===== src/rtl/count_sweep_ctrl.sv =====
// Sweep sequencer for an 8-bit loadable up/down counter that has no enable.
// Generates the counter's load/direction/data controls and reports busy/done/cfg_err.
module count_sweep_ctrl #(
    parameter int unsigned WIDTH = 8,
    parameter int unsigned LOOPW = 8
) (
    input  logic             clk,
    input  logic             rst_n,
    input  logic             start,
    input  logic             abort,
    input  logic [WIDTH-1:0] cfg_lo,
    input  logic [WIDTH-1:0] cfg_hi,
    input  logic [1:0]       cfg_mode,
    input  logic [LOOPW-1:0] cfg_loops,
    input  logic [WIDTH-1:0] cnt_value,
    output logic             cnt_load,
    output logic             cnt_up_not_down,
    output logic [WIDTH-1:0] cnt_data,
    output logic             busy,
    output logic             done,
    output logic             cfg_err,
    output logic [LOOPW-1:0] loop_cnt
);

    localparam logic [1:0] MODE_UP   = 2'b00;
    localparam logic [1:0] MODE_DN   = 2'b01;
    localparam logic [1:0] MODE_SAW  = 2'b10;
    localparam logic [1:0] MODE_TRI  = 2'b11;

    typedef enum logic [2:0] {
        S_IDLE,
        S_LOAD,
        S_RUN_UP,
        S_RUN_DN,
        S_DONE
    } state_t;

    state_t           state_q, state_d;
    logic [WIDTH-1:0] lo_q, lo_d, hi_q, hi_d;
    logic [1:0]       mode_q, mode_d;
    logic [LOOPW-1:0] loops_q, loops_d;
    logic [LOOPW-1:0] loop_cnt_q, loop_cnt_d;
    logic             busy_q, done_q, cfg_err_q, cfg_err_d;

    logic [LOOPW-1:0] loop_inc;
    logic             limit_hit;
    logic             flat;

    assign loop_inc  = LOOPW'(loop_cnt_q + 1'b1);
    assign limit_hit = (loops_q != '0) && (loop_inc == loops_q);
    assign flat      = (lo_q == hi_q);

    // Next state, latched config and counter controls; default is the hold rule.
    always_comb begin
        state_d         = state_q;
        lo_d            = lo_q;
        hi_d            = hi_q;
        mode_d          = mode_q;
        loops_d         = loops_q;
        loop_cnt_d      = loop_cnt_q;
        cfg_err_d       = 1'b0;
        cnt_load        = 1'b1;
        cnt_data        = cnt_value;
        cnt_up_not_down = 1'b1;

        case (state_q)
            S_IDLE: begin
                if (start) begin
                    if (cfg_lo <= cfg_hi) begin
                        lo_d       = cfg_lo;
                        hi_d       = cfg_hi;
                        mode_d     = cfg_mode;
                        loops_d    = cfg_loops;
                        loop_cnt_d = '0;
                        state_d    = S_LOAD;
                    end else begin
                        cfg_err_d = 1'b1;
                    end
                end
            end
            S_LOAD: begin
                if (abort) begin
                    state_d = S_IDLE;
                end else begin
                    cnt_data = (mode_q == MODE_DN) ? hi_q : lo_q;
                    state_d  = (mode_q == MODE_DN) ? S_RUN_DN : S_RUN_UP;
                end
            end
            S_RUN_UP: begin
                if (abort) begin
                    state_d = S_IDLE;
                end else if (cnt_value >= hi_q) begin
                    if (flat || mode_q == MODE_UP || mode_q == MODE_DN) begin
                        loop_cnt_d = LOOPW'(1);
                        state_d    = S_DONE;
                    end else if (mode_q == MODE_SAW) begin
                        loop_cnt_d = loop_inc;
                        if (limit_hit) begin
                            state_d = S_DONE;
                        end else begin
                            cnt_data = lo_q;
                        end
                    end else begin
                        // Triangle reverses in place: next value is hi_q - 1.
                        cnt_load        = 1'b0;
                        cnt_up_not_down = 1'b0;
                        state_d         = S_RUN_DN;
                    end
                end else begin
                    cnt_load = 1'b0;
                end
            end
            S_RUN_DN: begin
                if (abort) begin
                    state_d = S_IDLE;
                end else if (cnt_value <= lo_q) begin
                    if (flat || mode_q != MODE_TRI) begin
                        loop_cnt_d = LOOPW'(1);
                        state_d    = S_DONE;
                    end else begin
                        loop_cnt_d = loop_inc;
                        if (limit_hit) begin
                            state_d = S_DONE;
                        end else begin
                            cnt_load = 1'b0;
                            state_d  = S_RUN_UP;
                        end
                    end
                end else begin
                    cnt_load        = 1'b0;
                    cnt_up_not_down = 1'b0;
                end
            end
            S_DONE: begin
                state_d = S_IDLE;
            end
            default: begin
                state_d = S_IDLE;
            end
        endcase
    end

    always_ff @(posedge clk or negedge rst_n) begin
        if (!rst_n) begin
            state_q    <= S_IDLE;
            lo_q       <= '0;
            hi_q       <= '0;
            mode_q     <= '0;
            loops_q    <= '0;
            loop_cnt_q <= '0;
            busy_q     <= 1'b0;
            done_q     <= 1'b0;
            cfg_err_q  <= 1'b0;
        end else begin
            state_q    <= state_d;
            lo_q       <= lo_d;
            hi_q       <= hi_d;
            mode_q     <= mode_d;
            loops_q    <= loops_d;
            loop_cnt_q <= loop_cnt_d;
            busy_q     <= (state_d != S_IDLE);
            done_q     <= (state_d == S_DONE);
            cfg_err_q  <= cfg_err_d;
        end
    end

    assign busy     = busy_q;
    assign done     = done_q;
    assign cfg_err  = cfg_err_q;
    assign loop_cnt = loop_cnt_q;

endmodule


===== config.mk =====
export PLATFORM = asap7
export DESIGN_NAME = count_sweep_ctrl
export DESIGN_NICKNAME = d
export VERILOG_FILES = /design/src/rtl/count_sweep_ctrl.sv
export SDC_FILE = /design/constraint.sdc
export NUM_CORES = 1
export LEC_CHECK = 0
export BUFFER_PORTS_ARGS = -buffer_cell BUFx2_ASAP7_75t_R
export CAP_MARGIN = 25
export CORE_MARGIN = 1.5
export CORE_UTILIZATION = 50
export CORNER = TC
export DETAILED_ROUTE_END_ITERATION = 12
export PLACE_DENSITY = 0.73
export SETUP_SLACK_MARGIN = 15.0
export SYNTH_ARGS = -nofsm -noshare
export SYNTH_HDL_FRONTEND = slang
export SYNTH_SLANG_ARGS = --single-unit

===== constraint.sdc =====
# times in ps, capacitances in fF
create_clock -name clk -period 530 [get_ports clk]
set_input_delay 159 -clock clk [delete_from_list [all_inputs] [get_ports clk]]
set_output_delay 159 -clock clk [all_outputs]
set_load 5 [all_outputs]

==> flow_summary.toml, run 1 <==
[detailed_routing]
firstDrtPassIters = 4
number_of_remaining_drc_errors = 0
route.vias.total = 3665
routed_wl_mm = 1.00
post_drt_via_cell_ratio = 6.81
drt_iter0_drc = 94
postRouteAntennaNets = 0
wl_per_cell_um = 1.86

[synthesis]
yosys.cell_types.count = 40
synth_warnings = 1
synth_sequential_area_ratio = 0.325
syn-instance-count = 342
postSynthAreaPerCell_um2 = 0.133
synth.top_cells.by_count = "AO21x1, DFFASRHQNx1, INVx1"
synthTopCellsByArea = "DFFASRHQNx1, AO21x1, XNOR2x2"
synth_most_common_cell = "AO21x1"
synth_top_area_share = 0.325
synth.ff_latch_count = 39
synthArstFlopShare = 1.00
post-synth-top-area-cell = "DFFASRHQNx1"
yosys_most_used_dff = "DFFASRHQNx1"
syn-cell-area_um2 = 45.5

[floorplan]
coreArea_um2 = 87.2
die_h_um = 12.5
initial_core_util = 0.521
io-pin-count = 59
rows = 34
fp.dieW_um = 12.5
dieArea_um2 = 157

[clocking]
clkSlewWorstSetupHoldPaths_ps = 39
cts_made_buffers = 5
cts-root-to-sink-buffers = 2
clk_latency_ps = 55
cts_tree = "done"
ctsRootBufferMaster = "BUFx2"
cts_htree_levels = 2
sink_count = 39

[sta]
setup_viol = 9
slew_viol_final = 0
fin_hold_viols = 0
postLayoutSetupSlackWorst_ps = -46.8
max_freq_mhz = 1730
fraction_of_the_cycle_the_final_worst_path_needs = 1.09
rsz0062_at_grt = "yes"
maxSlewHeadroom = 0.417
skew_ps = 5.78
worst_slew_pin_slew_ps = 186
finalWorstPathRequiredPeriod_ps = 577

[worst_setup_path]
reg_to_reg_start = "hi_q[7]"
critical_path.endpoint = "cnt_data[7]"
rr_endpoint = "loop_cnt[2]"
start_kind = "register"
ff2ff_path_depth = 12
crit_type = "register to output pin"
r2r_slack_ps = 112
worst_setup_path_end_kind = "output pin"
critical_path.max_fanout = 8
cp-startpoint = "loop_cnt[0]"
timing.critical_path.required_ps = 371
cp_data_arrival_time_ps = 418

[pwr]
totalPowerFinal_uw = 590
power.leakage_uw = 0.0449
power.density_nw_per_um2 = 10200
worst_ir_drop_vdd_uv = 3440

[cells_and_area]
post_route_cells_drive_above_1_share = 0.447
finish.utilization = 0.662
synthesis_to_finish_area_growth_pct = 27.0
antenna_cells = 0
design_area_um2 = 57.8
finish.net_count = 507

[grt]
grt_pass1_vias = 3425
global_route.overflow_total = 0
grt_max_degree = 40
grt_first_pass_wirelength_mm = 1.62
gr-usage-all-layers = 0.0797

[placed_design]
dpl_cell_area_um2 = 55.3
numPortBuffers = 58
place_hpwl_um = 819
place_congestion = 0.607

[run_status]
outcome = "finished with violations"
failed_checks = "negative setup slack"

[hold_path]
hold_path_class = "register to register"

[flow_run]
max_cap_violations = 0
worst min-delay path by stage:
stage                          start         end  slack, ps  depth (start not counted)
final                     loops_q[0]  loops_q[0]         73                          2
after global routing      loops_q[0]  loops_q[0]         76                          2
after CTS                 loops_q[0]  loops_q[0]         73                          2
after detailed placement  loops_q[0]  loops_q[0]         75                          2
after global placement    loops_q[0]  loops_q[0]         75                          2
after floorplan           loops_q[0]  loops_q[0]         72                          2
state kept, by name (all words and copies together), names as in the netlist:
signal    cells
done          1
busy          1
hi_q          8
lo_q          8
cfg_err       1
state_q       2
loop_cnt      8
loops_q       8
mode_q        2
worst max-delay path, stage by stage, from the launching register on:
cell         delay, ps
DFFASRHQNx1         74
OR5x1               71
AND4x1              27
AOI21x1             13
AOI221x1            26
AOI21x1             23
AND4x2              43
NOR2x2              20
AO221x2             44
BUFx6f              21
logic make-up (layout without fill, tap and decap cells):
| logic type | count (synthesis) | count (layout) | synth area share |
|---|---|---|---|
| AND/OR/NAND/NOR | 112 | 112 | 0.234 |
| AO/OA/AOI/OAI | 108 | 108 | 0.272 |
| buffers and inverters | 53 | 143 | 0.0679 |
| flip-flops | 39 | 39 | 0.325 |
| XOR/XNOR | 25 | 25 | 0.0881 |
| adder cells (fa/ha/maj) | 4 | 4 | 0.0115 |
| other | 1 | 39 | 0.000962 |
area by class of cell:
type,count,area [um^2]
Clock buffer,7,0.744
Clock inverter,1,0.0729
Fill cell,466,29.5
Inverter,37,1.62
Multi-Input combinational cell,249,27.9
Sequential cell,39,14.8
Tap cell,68,1.98
Tie cell,39,1.71
Timing Repair Buffer,98,9.00
what timing repair did:
| item | CTS | global route |
|---|---|---|
| resized for setup | 45 | 1 |
| gates cloned | 0 | 0 |
| endpoints found under the setup margin | 10 | 10 |
| pin swaps | 23 | 6 |
| hold buffers | 0 | 0 |
| setup buffers | 3 | 1 |
per-layer routing:
layer / vias to the layer above / share of wire / track usage / routed length [um]
M6: 0 / 0 / 0 / 0
M5: 0 / 0.042 / 0.0237 / 42
M1: 1420 / - / - / -
M7: - / 0 / 0 / 0
M2: 1966 / 0.39 / 0.197 / 394
M3: 237 / 0.45 / 0.148 / 452
M4: 42 / 0.11 / 0.0223 / 112
cell usage in the layout, fill, tap and decap left out, drive strengths merged, types with 2 or more instances in the layout:
cell type,n
TIEHI,39
AOI221,2
AND4,11
NOR3,2
NOR2,23
NAND2,23
MAJ,4
DFFASRHQN,39
XOR2,6
XNOR2,19
OR2,9
AOI21,13
BUF,105
NAND3,5
OR4,3
INV,38
AND3,6
AND2,21
AO21,40
AO221,12
OR3,7
OA22,2
OA21,7
AO22,5
OA211,19
stage by stage:
stage	TNS (ps)	hold WS (ps)	std cells	setup slack, ps
CTS	-381	72.6	537	-47.5
detailed placement	-184	75.2	526	-22.5
floorplan	0	72.0	380	15.3
finish	-370	72.6	538	-46.8
global placement	-154	74.9	526	-19.1
global route	-507	76.5	538	-62.0
power by group:
group | leakage (uW) | total, uW | switching, uW | internal [uW]
clock network | 0.000964 | 54.0 | 29.4 | 24.6
registers | 0.00637 | 162 | 37.6 | 124
logic | 0.0375 | 374 | 177 | 197
total | 0.0449 | 590 | 244 | 346
Note: power is estimated with default switching activity, not from simulation.
==> inputs of run 2 (changes only) <==
ABC_AREA = 1   (was unset)
PLACE_DENSITY = 0.72   (was 0.73)
==> run 2 against run 1 <==
Net effect:
- the flow still finishes with violations (negative setup slack)
- first-iteration DRC count is 52% lower
- critical endpoint unchanged
- design area is 20% higher
- critical path type unchanged
- power is 21% higher
- fmax is 0.51% higher
- hold slack better by 6.2 ps
- die area is 15% higher
==> flow_summary.toml, run 2 <==
[run_status]
outcome = "finished with violations"
failed_checks = "negative setup slack"

[detailed_routing]
route.vias.total = 4224
number_of_remaining_drc_errors = 0
post_drt_via_cell_ratio = 6.14
firstDrtPassIters = 3
wl_per_cell_um = 1.66
drt_iter0_drc = 45
postRouteAntennaNets = 0
routed_wl_mm = 1.14

[synthesis]
yosys.cell_types.count = 34
postSynthAreaPerCell_um2 = 0.119
synth_most_common_cell = "NOR2x1"
synth_warnings = 1
synth.top_cells.by_count = "NOR2x1, INVx1, AO21x1"
synth_top_area_share = 0.272
synthArstFlopShare = 1.00
synth.ff_latch_count = 39
synth_sequential_area_ratio = 0.272
synthTopCellsByArea = "DFFASRHQNx1, NOR2x1, AO21x1"
yosys_most_used_dff = "DFFASRHQNx1"
syn-instance-count = 457
syn-cell-area_um2 = 54.4
post-synth-top-area-cell = "DFFASRHQNx1"

[sta]
maxSlewHeadroom = 0.427
slew_viol_final = 0
max_freq_mhz = 1740
worst_slew_pin_slew_ps = 183
fin_hold_viols = 0
rsz0062_at_grt = "yes"
fin_tns_setup_ps = -374
finalWorstPathRequiredPeriod_ps = 574
skew_ps = 5.66
fraction_of_the_cycle_the_final_worst_path_needs = 1.08
postLayoutSetupSlackWorst_ps = -43.8
setup_viol = 10

[worst_setup_path]
worst_setup_path_end_kind = "output pin"
cp_data_arrival_time_ps = 415
r2r_slack_ps = 129
timing.critical_path.required_ps = 371
cp-startpoint = "loop_cnt[1]"
crit_type = "register to output pin"
start_kind = "register"
critical_path.max_fanout = 8
reg_to_reg_start = "loop_cnt[1]"

[floorplan]
initial_core_util = 0.511
rows = 38
coreArea_um2 = 106
fp.dieW_um = 13.4
io-pin-count = 59
dieArea_um2 = 180
die_h_um = 13.4

[grt]
grt_pass1_vias = 4072
grt_first_pass_wirelength_mm = 1.88
grt_max_degree = 40
gr-usage-all-layers = 0.0785
global_route.overflow_total = 0

[clocking]
ctsHoldBuffers = 0
cts-root-to-sink-buffers = 2
cts_htree_levels = 2
cts_tree = "done"
cts_made_buffers = 5
clk_latency_ps = 55
ctsRootBufferMaster = "BUFx2"
sink_count = 39
clkSlewWorstSetupHoldPaths_ps = 38

[placed_design]
numPortBuffers = 58
placedCellCount = 659
place_congestion = 0.532
dpl_worst_slack_ps = -43.1
dpl_cell_area_um2 = 65.5
place_hpwl_um = 894

[hold_path]
hold_path_class = "register to register"
timing.hold.worst.start = "loop_cnt[7]"

[pwr]
power.internal_uw = 388
netSwitchingFraction = 0.459
power.leakage_uw = 0.0535
power_switching_uw = 328
pwr-share-clk = 0.060
worst_ir_drop_vdd_uv = 4030
power.density_nw_per_um2 = 10300
comb_power_share = 0.698
pwr-share-seq = 0.242

[cells_and_area]
antenna_cells = 0
synthesis_to_finish_area_growth_pct = 27.6
post_route_non_filler_standard_cell_count = 688
mostFrequentLayoutCells = "INVx1, NOR2x1, BUFx3"
design_area_um2 = 69.4
finish.utilization = 0.652
finish.net_count = 649
post_route_cells_drive_above_1_share = 0.366

[flow_run]
max_cap_violations = 0
## run 2: worst max-delay path, cell delays in order (launching register included)
cell and delay (ps):
DFFASRHQNx1 74, NOR2x2 36, NAND2x2 25, NOR2x2 15, XOR2x2 40, XNOR2x1 26
NAND2x2 13, OAI21x1 23, NOR2x2 19, BUFx6f 24, AO21x1 25, OAI21x1 13
BUFx3 24
## run 2: area by class of cell
| type | instances | area, um^2 |
|---|---|---|
| clock buffers | 6 | 0.437 |
| clock inverters | 2 | 0.146 |
| fillers | 629 | 37.0 |
| inverters | 72 | 3.22 |
| multi-input cells | 330 | 35.6 |
| flip-flops and latches | 39 | 14.8 |
| well taps | 76 | 2.22 |
| tie cells | 39 | 1.71 |
| repair buffers | 124 | 11.3 |
## run 2: cell families after synthesis
family          synth area share
fa+ha+maj                0.00965
xor+xnor                  0.0805
simple gates               0.289
flops                      0.272
compound gates             0.264
other cells             0.000805
buf+inv                   0.0845
## run 2: final timing paths
| kind | end | depth (start not counted) |
|---|---|---|
| setup / recovery | cnt_data[7] | 12 |
| hold / removal | loop_cnt[7] | 2 |
| setup reg to reg | busy | 16 |
| hold reg to reg | loop_cnt[7] | 2 |
| max in group asynchronous | loop_cnt[6] | 1 |
| min in group asynchronous | hi_q[4] | 1 |
## run 2: repair_timing
item / in CTS / in global routing
gates resized for setup: 36 / 3
gates cloned: 0 / 0
setup buffers: 16 / 7
pin swaps: 32 / 9
setup endpoints to repair: 10 / 10
## run 2: routing by layer
metal	GRT usage	wire, um	vias to the layer above
M6	0	0	0
M7	0	0	-
M1	-	-	1723
M3	0.157	556	208
M4	0.0209	101	38
M2	0.185	449	2255
M5	0.0187	34	0
## run 2: through the flow
stage	hold slack (ps)	total power (uW)
5_1_grt	80.9	747
3_5_place_dp	79.3	639
4_1_cts	77.3	708
2_1_floorplan	74.3	552
3_3_place_gp	78.0	634
6_report	78.8	716
## run 2: power groups by stage
| stage | Sequential [uW] | Clock [uW] | Combinational [uW] |
|---|---|---|---|
| after floorplan | 174 | 0 | 378 |
| after global placement | 178 | 0 | 456 |
| after detailed placement | 179 | 0 | 460 |
| after CTS | 173 | 43.9 | 491 |
| after global routing | 177 | 46.7 | 524 |
| final | 173 | 42.8 | 500 |
==> inputs of run 3 (changes only) <==
MAX_ROUTING_LAYER = M5   (was unset)
==> run 3 against run 2 <==
Net effect:
- the run still ends with negative setup slack unresolved
- die area is the same
- power shrank 1.1%
- utilization grew 0.069 points
- cell count is the same
- wire length shrank 2.2%
- via count shrank 1.0%
- sequential power is essentially flat
- critical path depth is the same
- clock power is essentially flat
- count of clock-buffer cells in the layout is the same
- largest power group unchanged
- highest routed layer unchanged
==> flow_summary.toml, run 3 (same netlist as run 2, synthesis figures left out) <==
[clocking]
cts_htree_levels = 2
cts_made_buffers = 5
cts_tree = "done"
clkSlewWorstSetupHoldPaths_ps = 39
ctsRootBufferMaster = "BUFx2"
ctsHoldBuffers = 0
sink_count = 39
clk_latency_ps = 56
cts-root-to-sink-buffers = 2

[placed_design]
placedCellCount = 659
place_hpwl_um = 902
place_congestion = 0.554
dpl_cell_area_um2 = 65.5
numPortBuffers = 58
dpl_worst_slack_ps = -42.3

[worst_setup_path]
rr_endpoint = "loop_cnt[6]"
reg_to_reg_start = "hi_q[2]"
r2r_slack_ps = 155
critical_path.endpoint = "cnt_data[0]"
worst_setup_path_end_kind = "output pin"
cp_data_arrival_time_ps = 414
critical_path.max_fanout = 8
cp-startpoint = "loop_cnt[1]"
crit_type = "register to output pin"
timing.critical_path.required_ps = 371
ff2ff_path_depth = 12
start_kind = "register"

[cells_and_area]
filler_cell_count = 630
post_route_cells_drive_above_1_share = 0.366
synthesis_to_finish_area_growth_pct = 27.8
finish.net_count = 649
design_area_um2 = 69.5
footprint_of_the_multi_input_gates_um2 = 35.5
antenna_cells = 0
mostFrequentLayoutCells = "NOR2x1, INVx1, BUFx3"
flip_flop_and_latch_area_um2 = 14.8
layout.cells.most_common = "NOR2x1"
post_route_non_filler_standard_cell_count = 688

[run_status]
outcome = "finished with violations"
failed_checks = "negative setup slack"

[pwr]
worst_ir_drop_vdd_uv = 4470
power.leakage_uw = 0.0540
totalPowerFinal_uw = 708
power.density_nw_per_um2 = 10200

[sta]
worst_slew_pin_slew_ps = 186
slew_viol_final = 0
fin_hold_viols = 0
skew_ps = 5.88
max_freq_mhz = 1740
rsz0062_at_grt = "yes"
maxSlewHeadroom = 0.419
finalWorstPathRequiredPeriod_ps = 573
fraction_of_the_cycle_the_final_worst_path_needs = 1.08
setup_viol = 10
postLayoutSetupSlackWorst_ps = -43.4

[floorplan]
initial_core_util = 0.511
rows = 38
dieArea_um2 = 180
die_h_um = 13.4
coreArea_um2 = 106
io-pin-count = 59
fp.dieW_um = 13.4

[hold_path]
timing.hold.worst.start = "loop_cnt[7]"
hold_path_class = "register to register"

[detailed_routing]
routed_wl_mm = 1.12
postRouteAntennaNets = 0
number_of_remaining_drc_errors = 0
wl_per_cell_um = 1.62
firstDrtPassIters = 3
route.vias.total = 4181
post_drt_via_cell_ratio = 6.08
drt_iter0_drc = 84

[grt]
grt_first_pass_wirelength_mm = 1.85
global_route.overflow_total = 0
grt_pass1_vias = 4010
grt_max_degree = 40
gr-usage-all-layers = 0.101

[flow_run]
max_cap_violations = 0
[run 3: changes by cell type in the layout (fill, tap and decap cells not counted)]
cell,before,now
BUFx2,48,49
NOR2x2,7,6
BUFx6f,11,15
NOR2x1,68,69
BUFx4f,2,1
AND2x2,14,16
AND2x4,4,2
NAND2x1,38,37
NAND2x2,6,7
BUFx3,67,63
[run 3: metal layers]
metal	up-vias	routed length, um	global-route usage
M1	1721	-	-
M2	2229	447	0.182
M3	194	537	0.154
M4	37	91	0.0220
M5	0	38	0.0212
M6	0	0	-
M7	-	0	-
[run 3: power by group]
part / switching, uW / internal (uW)
Combinational: 246 / 244
Sequential: 50.1 / 124
Clock: 30.0 / 13.0
Total: 326 / 382
[run 3: worst min-delay path by stage]
| stage | to | cells after the start |
|---|---|---|
| 2_1_floorplan | loop_cnt[7] | 2 |
| 3_3_place_gp | loop_cnt[2] | 2 |
| 3_5_place_dp | loop_cnt[7] | 2 |
| 4_1_cts | loop_cnt[2] | 2 |
| 5_1_grt | loop_cnt[7] | 2 |
| 6_report | loop_cnt[7] | 2 |
[run 3: stage by stage]
stage	hold WS, ps	util	TNS, ps
floorplan	74.3	-	-234
global placement	78.0	0.616	-386
detailed placement	79.5	0.616	-409
CTS	77.4	0.648	-399
global route	81.5	0.653	-530
finish	78.7	0.653	-372
[run 3: timing repair]
item,4_1_cts,5_1_grt
gates resized for setup,35,5
setup endpoints to repair,10,10
pin swaps,22,11
setup buffers,17,4
[run 3: worst max-delay path, cell delays in order (launching register included)]
cell and delay (ps):
DFFASRHQNx1 75, NOR2x2 28, BUFx3 25, XOR2x2 34, XNOR2x2 36, AOI21x1 15
NAND3x1 15, OAI21x1 23, NOR2x2 18, BUFx6f 24, AO21x1 24, OAI21x1 13
BUFx3 25
[run 3: cell type report]
type	count	area share
Clock buffer	6	0.00630
Clock inverter	2	0.00210
Inverter	72	0.0464
Multi-Input combinational cell	330	0.511
Sequential cell	39	0.213
Tap cell	76	0.0319
Tie cell	39	0.0246
Timing Repair Buffer	124	0.165
